`src/rtl/tracker_timing_pkg.sv`:
```
// Shared timing-tracker definitions: meter FSM encoding and lock-match counter width.
package tracker_timing_pkg;

  localparam logic StateSync    = 1'b0;
  localparam logic StateMeasure = 1'b1;

  typedef enum logic {
    StSync    = StateSync,
    StMeasure = StateMeasure
  } meter_state_e;

  // Wide enough for LOCK_COUNT-1 with LOCK_COUNT up to 15.
  localparam int unsigned MatchCntW = 4;

endpackage

```
`src/rtl/period_counter.sv`:
```
// Loadable N-bit qualified-cycle counter that saturates instead of wrapping.
module period_counter #(
  parameter int unsigned N = 16
) (
  input  logic         clk_i,
  input  logic         reset_i,
  input  logic         clk_en_i,
  input  logic         load_i,
  input  logic         inc_i,
  output logic [N-1:0] cnt_o,
  output logic         sat_o
);

  logic [N-1:0] cnt_q, cnt_d;

  assign sat_o = &cnt_q;
  assign cnt_o = cnt_q;

  always_comb begin
    cnt_d = cnt_q;
    if (clk_en_i) begin
      if (load_i) begin
        cnt_d = {{(N-1){1'b0}}, 1'b1};
      end else if (inc_i && !sat_o) begin
        cnt_d = cnt_q + 1'b1;
      end
    end
  end

  always_ff @(posedge clk_i) begin
    if (reset_i) begin
      cnt_q <= '0;
    end else begin
      cnt_q <= cnt_d;
    end
  end

endmodule

```
`src/rtl/tick_period_meter.sv`:
```
// Measures qualified-cycle spacing between ticks; reports period, lock and sticky overflow.
module tick_period_meter
  import tracker_timing_pkg::*;
#(
  parameter int unsigned N          = 16,
  parameter int unsigned LOCK_COUNT = 2
) (
  input  logic         clk,
  input  logic         reset,
  input  logic         clk_en,
  input  logic         tick_in,
  input  logic         clear,
  output logic [N-1:0] period,
  output logic         period_valid,
  output logic         locked,
  output logic         overflow
);

  localparam logic [MatchCntW-1:0] LockMax = MatchCntW'(LOCK_COUNT - 1);

  meter_state_e         state_q, state_d;
  logic [N-1:0]         period_q, period_d;
  logic                 valid_q, valid_d;
  logic                 locked_q, locked_d;
  logic                 ovf_q, ovf_d;
  logic                 first_q, first_d;
  logic [MatchCntW-1:0] match_q, match_d;

  logic         cnt_load, cnt_inc, cnt_zero, cnt_sat;
  logic [N-1:0] cnt;

  // Counter is zeroed by reset, soft clear, and on the overflow return to SYNC.
  period_counter #(
    .N (N)
  ) u_period_counter (
    .clk_i    (clk),
    .reset_i  (reset | clear | cnt_zero),
    .clk_en_i (clk_en),
    .load_i   (cnt_load),
    .inc_i    (cnt_inc),
    .cnt_o    (cnt),
    .sat_o    (cnt_sat)
  );

  always_comb begin
    state_d  = state_q;
    period_d = period_q;
    valid_d  = 1'b0;
    locked_d = locked_q;
    ovf_d    = ovf_q;
    first_d  = first_q;
    match_d  = match_q;
    cnt_load = 1'b0;
    cnt_inc  = 1'b0;
    cnt_zero = 1'b0;
    if (clk_en) begin
      unique case (state_q)
        StSync: begin
          if (tick_in) begin
            cnt_load = 1'b1;
            state_d  = StMeasure;
          end
        end
        StMeasure: begin
          if (tick_in) begin
            period_d = cnt;
            valid_d  = 1'b1;
            cnt_load = 1'b1;
            first_d  = 1'b1;
            if (first_q && (cnt == period_q)) begin
              match_d = (match_q >= LockMax) ? LockMax : match_q + 1'b1;
              if (match_d == LockMax) locked_d = 1'b1;
            end else begin
              match_d  = '0;
              locked_d = 1'b0;
            end
          end else if (cnt_sat) begin
            ovf_d    = 1'b1;
            locked_d = 1'b0;
            match_d  = '0;
            first_d  = 1'b0;
            cnt_zero = 1'b1;
            state_d  = StSync;
          end else begin
            cnt_inc = 1'b1;
          end
        end
        default: state_d = StSync;
      endcase
    end
  end

  always_ff @(posedge clk) begin
    if (reset) begin
      state_q  <= StSync;
      period_q <= '0;
      valid_q  <= 1'b0;
      locked_q <= 1'b0;
      ovf_q    <= 1'b0;
      first_q  <= 1'b0;
      match_q  <= '0;
    end else if (clear) begin
      state_q  <= StSync;
      valid_q  <= 1'b0;
      locked_q <= 1'b0;
      ovf_q    <= 1'b0;
      first_q  <= 1'b0;
      match_q  <= '0;
    end else begin
      state_q  <= state_d;
      period_q <= period_d;
      valid_q  <= valid_d;
      locked_q <= locked_d;
      ovf_q    <= ovf_d;
      first_q  <= first_d;
      match_q  <= match_d;
    end
  end

  assign period       = period_q;
  assign period_valid = valid_q;
  assign locked       = locked_q;
  assign overflow     = ovf_q;

endmodule

```
`config.mk`:
```
export PLATFORM = asap7
export DESIGN_NAME = tick_period_meter
export DESIGN_NICKNAME = d
export VERILOG_FILES = /design/src/rtl/tracker_timing_pkg.sv /design/src/rtl/period_counter.sv /design/src/rtl/tick_period_meter.sv
export SDC_FILE = /design/constraint.sdc
export NUM_CORES = 1
export LEC_CHECK = 0
export BUFFER_PORTS_ARGS = -buffer_cell BUFx2_ASAP7_75t_R
export CAP_MARGIN = 20
export CORE_MARGIN = 1.2
export CORE_UTILIZATION = 63
export CORNER = TC
export CTS_CLUSTER_SIZE = 30
export DETAILED_ROUTE_END_ITERATION = 16
export PLACE_DENSITY = 0.86
export SYNTH_ARGS = -nofsm -noshare
export SYNTH_HDL_FRONTEND = slang
export SYNTH_HIERARCHICAL = 1
export SYNTH_MINIMUM_KEEP_SIZE = 0
export SYNTH_SLANG_ARGS = --single-unit
```
`constraint.sdc`:
```
# times in ps, capacitances in fF
create_clock -name clk -period 760 [get_ports clk]
set_input_delay 152 -clock clk [delete_from_list [all_inputs] [get_ports clk]]
set_output_delay 152 -clock clk [all_outputs]
set_load 5 [all_outputs]
```
==> results of run 1 <==
## state kept, by name, indices dropped and copies added (netlist names)
register,count
period_valid,1
period,16
state_q,1
overflow,1
first_q,1
u_period_counter/cnt_o,16
match_q,1
## layout by cell type (no fill, tap or decap), types with 2 or more instances in the layout
cell	synthesis	layout
AND2x2	6	6
AND3x1	9	9
AND4x1	2	2
AND5x1	2	2
AO21x1	7	7
AO221x1	3	3
AO22x1	3	3
AOI211x1	2	2
AOI21x1	2	2
BUFx2	5	28
BUFx4f	0	2
DFFHQNx1	37	37
INVx1	45	45
NAND2x1	18	18
NOR2x1	11	11
NOR3x1	2	2
OA211x2	25	25
OA21x2	6	6
OAI21x1	2	2
OAI22x1	10	10
OR3x1	11	11
OR4x1	6	6
OR4x2	2	2
XNOR2x1	3	3
XNOR2x2	6	6
## cell type report
type	instances	area, um^2	share of cell area, %
sequential	37	10.79	32.80
clock buffer	8	0.8019	2.438
tap	48	1.400	4.255
timing repair buffer	24	1.764	5.363
inverter	45	1.968	5.984
multi-input combinational	146	16.17	49.16
## metrics by stage
step / instances / instance area (um^2) / worst slack (ps) / power [mW] / hold WS [ps]
global route: 308 / 32.89 / 285.8 / 0.1022 / 66.18
detailed placement: 300 / 32.09 / 302.4 / 0.06678 / 63.63
finish: 308 / 32.89 / 303.2 / 0.1003 / 63.20
floorplan: 237 / 29.76 / 367.9 / 0.06532 / 60.25
global placement: 300 / 32.09 / 307.3 / 0.06672 / 62.89
CTS: 308 / 32.89 / 306.5 / 0.1002 / 63.03
## report_power, final
group	leakage (nW)	switching (mW)	internal, mW	total, mW
registers	8.10	0.000450	0.0576	0.0581
clock network	0.921	0.0191	0.0169	0.0361
logic	22.7	0.00394	0.00216	0.00612
## logic make-up after synthesis
| group | synth area share [%] |
|---|---|
| buf+inv | 9.407 |
| flops | 36.26 |
| compound gates | 25.77 |
| xor+xnor | 4.998 |
| simple gates | 23.57 |
## critical path, stage by stage (launching register included)
cell      delay, ps
DFFHQNx1         75
OR3x1            52
OR3x1            60
NOR2x1           32
AND3x1           33
OR3x1            58
INVx1            39
OA211x2          59
AND3x1           21
AO21x1           21
## per-layer routing
metal / vias to the layer above / part of all wire [%] / GRT usage (%)
M1: 861 / - / -
M2: 1191 / 38 / 17.99
M3: 122 / 49 / 15.97
M4: 17 / 8.9 / 2.580
M5: 0 / 2.8 / 2.485
M6: 0 / 0 / 0
M7: - / 0 / 0
## path summary, 6_finish.rpt
check | slack [ps] | end
setup / recovery | 303 | u_period_counter/cnt_o[14]
hold / removal | 63 | u_period_counter/cnt_o[11]
setup reg to reg | 303 | u_period_counter/cnt_o[14]
hold reg to reg | 63 | u_period_counter/cnt_o[11]
==> flow_summary.json, run 1 <==
{
  "ctsHoldBuffers": 0,
  "synth_area_leaders": "DFFHQNx1 (36%), OA211x2 (9.8%), INVx1 (6.6%)",
  "m4RoutedLength_um": 50,
  "cts.sinks": 37,
  "fin_crit_sh_pct": 60.11,
  "hold_depth": 1,
  "coreArea_um2": 44.09,
  "place_congestion": 0.5191,
  "cts_resized": 0,
  "die_area_um2": 85.97,
  "drive_gt1_share_pct": 31.15,
  "final_util_pct": 74.60,
  "clk_transition_reported_paths_ps": 36,
  "htree_levels": 2,
  "hold_viol": 0,
  "syn_inst": 237,
  "num_io_pins": 24,
  "worstReg2RegStart": "u_period_counter/cnt_o[1]",
  "fin_worst_skew_ps": 4.892,
  "wl_m2_um": 216,
  "maxCapViolCount": 0,
  "n_fill_cell": 229,
  "crit_start": "u_period_counter/cnt_o[1]",
  "cts_setup_buffers": 0,
  "ys.warnings.count": 33,
  "m3_length_um": 278,
  "path_class": "flop to flop",
  "numPortBuffers": 23,
  "synthesis.area_um2": 29.76,
  "cp_max_fo": 10,
  "cp.arrival_ps": 508,
  "synth_common_cells": "INVx1 (45), DFFHQNx1 (37), OA211x2 (25)",
  "dieHeight_um": 9.272,
  "setup_tns_ps": 0,
  "root_buffer": "BUFx2",
  "wl_per_cell_um": 1.825,
  "slew_violations": 0,
  "diodes": 0,
  "viasPerCell": 7.114,
  "synth_ff_type": "DFFHQNx1",
  "hp-class": "flop to flop",
  "initial_core_util_pct": 67.49,
  "die_w_um": 9.272,
  "final_antenna_net_count": 0,
  "ff2ff_path_depth": 9,
  "ir_worst_vdd_uv": 889.0,
  "grt_pass1_wl_um": 902,
  "powerDensity_nw_per_um2": 3048,
  "vias": 2191,
  "grt_pass1_vias": 1950,
  "synth-seq-cells": 37,
  "grt_start_max_net_pins": 35,
  "p_leak_nw": 31.68,
  "grtUsageTotal_pct": 8.056,
  "final_nets": 264,
  "synth.most_common_cell": "INVx1",
  "cp-end-kind": "flop",
  "yosysTopAreaCell": "DFFHQNx1",
  "drt_wl_total_um": 562,
  "ys_seq_area_share_pct": 36.26,
  "area_growth_pct": 10.53,
  "setup_violations": 0,
  "clock_path_buffers": 2,
  "worst_pin_slew_ps": 116.9,
  "hpwl_um": 426.1,
  "cts_buffers": 5,
  "syn_avg_cell_area_um2": 0.1256,
  "yosysTopAreaCellShare_pct": 36.26,
  "rsz0062_at_grt": "false",
  "critPathLaunchType": "flop",
  "relSlewSlack_pct": 63.48,
  "grt_overflow": 0,
  "critPathRequiredTime_ps": 811,
  "cts_tree": "done",
  "min_from": "u_period_counter/cnt_o[11]",
  "drtIter0Drc": 78,
  "synth_nets": 242,
  "clk_latency_ps": 53,
  "synthArstFlopShare_pct": 0,
  "fmax_mhz": 2189,
  "drt_pass1_iterations": 4,
  "drcViolationCount": 0,
  "fin_crit_ps": 456.8,
  "rows": 24,
  "status": "complete, no violations",
  "synth_cell_types": 34
}
Power figures use the tool's default switching activity.
==> inputs of run 2 (changes only) <==
CORE_UTILIZATION = 53   (was 63)
PLACE_DENSITY = 0.77   (was 0.86)
clock period = 390 ps   (was 760 ps; I/O delays follow)
==> flow_summary.json, run 2 (synthesis gave the netlist of run 1 again) <==
{
  "n_fill_cell": 283,
  "viasPerCell": 6.997,
  "initial_core_util_pct": 55.18,
  "holdPathEnd": "first_q",
  "drive_gt1_share_pct": 32.83,
  "cts_tree": "done",
  "wl_m2_um": 234,
  "clk_latency_ps": 55,
  "cp.arrival_ps": 422,
  "grt_start_max_net_pins": 35,
  "grt_overflow": 0,
  "p_leak_nw": 32.95,
  "fin_crit_ps": 368.3,
  "place_congestion": 0.5396,
  "m3_length_um": 265,
  "fin_crit_sh_pct": 94.44,
  "clock_path_buffers": 2,
  "ctsHoldBuffers": 0,
  "fmax_mhz": 2715,
  "diodes": 0,
  "grtUsageTotal_pct": 7.248,
  "hpwl_um": 435.3,
  "clk_transition_reported_paths_ps": 37,
  "powerDensity_nw_per_um2": 6242,
  "path_class": "flop to flop",
  "drtIter0Drc": 55,
  "seq_area_um2": 10.79,
  "die_area_um2": 97.87,
  "area_growth_pct": 13.28,
  "critPathRequiredTime_ps": 444,
  "multiInputGateArea_um2": 16.17,
  "cts_buffers": 5,
  "critPathLaunchType": "flop",
  "top_layer": "M5",
  "reg2reg_to": "u_period_counter/cnt_o[5]",
  "wl_per_cell_um": 1.803,
  "final_cell_mix": "INVx1 (44), DFFHQNx1 (37), BUFx2 (28)",
  "maxCapViolCount": 0,
  "cts_resized": 0,
  "fin_ws_ps": 21.68,
  "worstReg2RegStart": "u_period_counter/cnt_o[11]",
  "hold_depth": 2,
  "hp-class": "primary input to flop",
  "ff2ff_path_depth": 10,
  "final_common_cell": "INVx1",
  "cp-end-kind": "flop",
  "root_buffer": "BUFx2",
  "drt_wl_total_um": 575,
  "drt_pass1_iterations": 4,
  "dieHeight_um": 9.893,
  "drcViolationCount": 0,
  "die_w_um": 9.893,
  "grt_pass1_wl_um": 918,
  "rows": 27,
  "coreArea_um2": 53.93,
  "numPortBuffers": 23,
  "setup_violations": 0,
  "cts_setup_buffers": 0,
  "crit_chain": "OR4x1 > OR4x2 > NOR2x1 > OR4x1 > INVx1 > AND2x2 > AND2x2 > OA211x2 > AND3x1 > AO21x1",
  "status": "complete, no violations",
  "cp_max_fo": 6,
  "pre_cts_ws_ps": 29.58,
  "rsz0062_at_grt": "false",
  "hold_viol": 0,
  "relSlewSlack_pct": 65.45,
  "vias": 2232,
  "num_io_pins": 24,
  "final_nets": 269,
  "setup_tns_ps": 0,
  "min_from": "reset",
  "ir_worst_vdd_uv": 1843,
  "r2r_slack_ps": 22,
  "grt_pass1_vias": 1932,
  "slew_violations": 0,
  "slowest_stage": "DFFHQNx1",
  "worst_pin_slew_ps": 110.5,
  "fin_worst_skew_ps": 5.168,
  "m4RoutedLength_um": 54,
  "htree_levels": 2,
  "final_antenna_net_count": 0,
  "cts.sinks": 37,
  "max_stage_delay_ps": 68
}
-- run 2: cell count changes in the layout (fill, tap and decap cells not counted) --
cell    before  now
BUFx3        1    6
BUFx24       0    1
BUFx4f       2    1
INVx2        0    1
BUFx10       1    0
INVx3        0    1
INVx1       45   44
-- run 2: how the worst max path moves through the flow --
stage | from | endpoint | cells after the start
after global routing | u_period_counter/cnt_o[11] | u_period_counter/cnt_o[5] | 10
after detailed placement | u_period_counter/cnt_o[11] | u_period_counter/cnt_o[5] | 10
after global placement | u_period_counter/cnt_o[11] | u_period_counter/cnt_o[1] | 10
after floorplan | u_period_counter/cnt_o[1] | u_period_counter/cnt_o[1] | 11
final | u_period_counter/cnt_o[11] | u_period_counter/cnt_o[5] | 10
after CTS | u_period_counter/cnt_o[11] | u_period_counter/cnt_o[1] | 10
-- run 2: power by group --
part	switching [mW]	internal (mW)
clock network	0.0407	0.0441
registers	0.000874	0.112
logic	0.00790	0.00458
total	0.0495	0.161
-- run 2: area by class of cell --
class | instances | share of cell area (%)
clock buffer | 7 | 2.725
clock inverter | 1 | 0.2163
inverter | 45 | 5.882
multi-input combinational | 146 | 47.97
sequential | 37 | 32.01
tap | 54 | 4.671
timing repair buffer | 29 | 6.531
-- run 2: routing by layer --
metal	vias up	GRT usage [%]
M6	0	0
M1	872	-
M3	154	13.72
M4	25	2.056
M5	0	2.307
M7	-	0
M2	1181	17.23
-- run 2: worst max-delay path, delay by kind of cell (launching register included) --
family,cells,cell delay (ps)
AO/OA/AOI/OAI,2,67
buffers and inverters,1,9
AND/OR/NAND/NOR,7,223
flip-flops,1,68
-- run 2: through the flow --
stage	instances	total power, mW	util (%)	hold slack (ps)	instance area [um^2]
2_1_floorplan	237	0.1273	-	60.25	29.77
3_3_place_gp	311	0.1307	60.67	62.12	32.72
3_5_place_dp	311	0.1307	60.67	63.55	32.72
4_1_cts	319	0.2109	62.50	36.21	33.71
5_1_grt	319	0.2148	62.50	34.68	33.71
6_report	319	0.2104	62.50	37.54	33.71
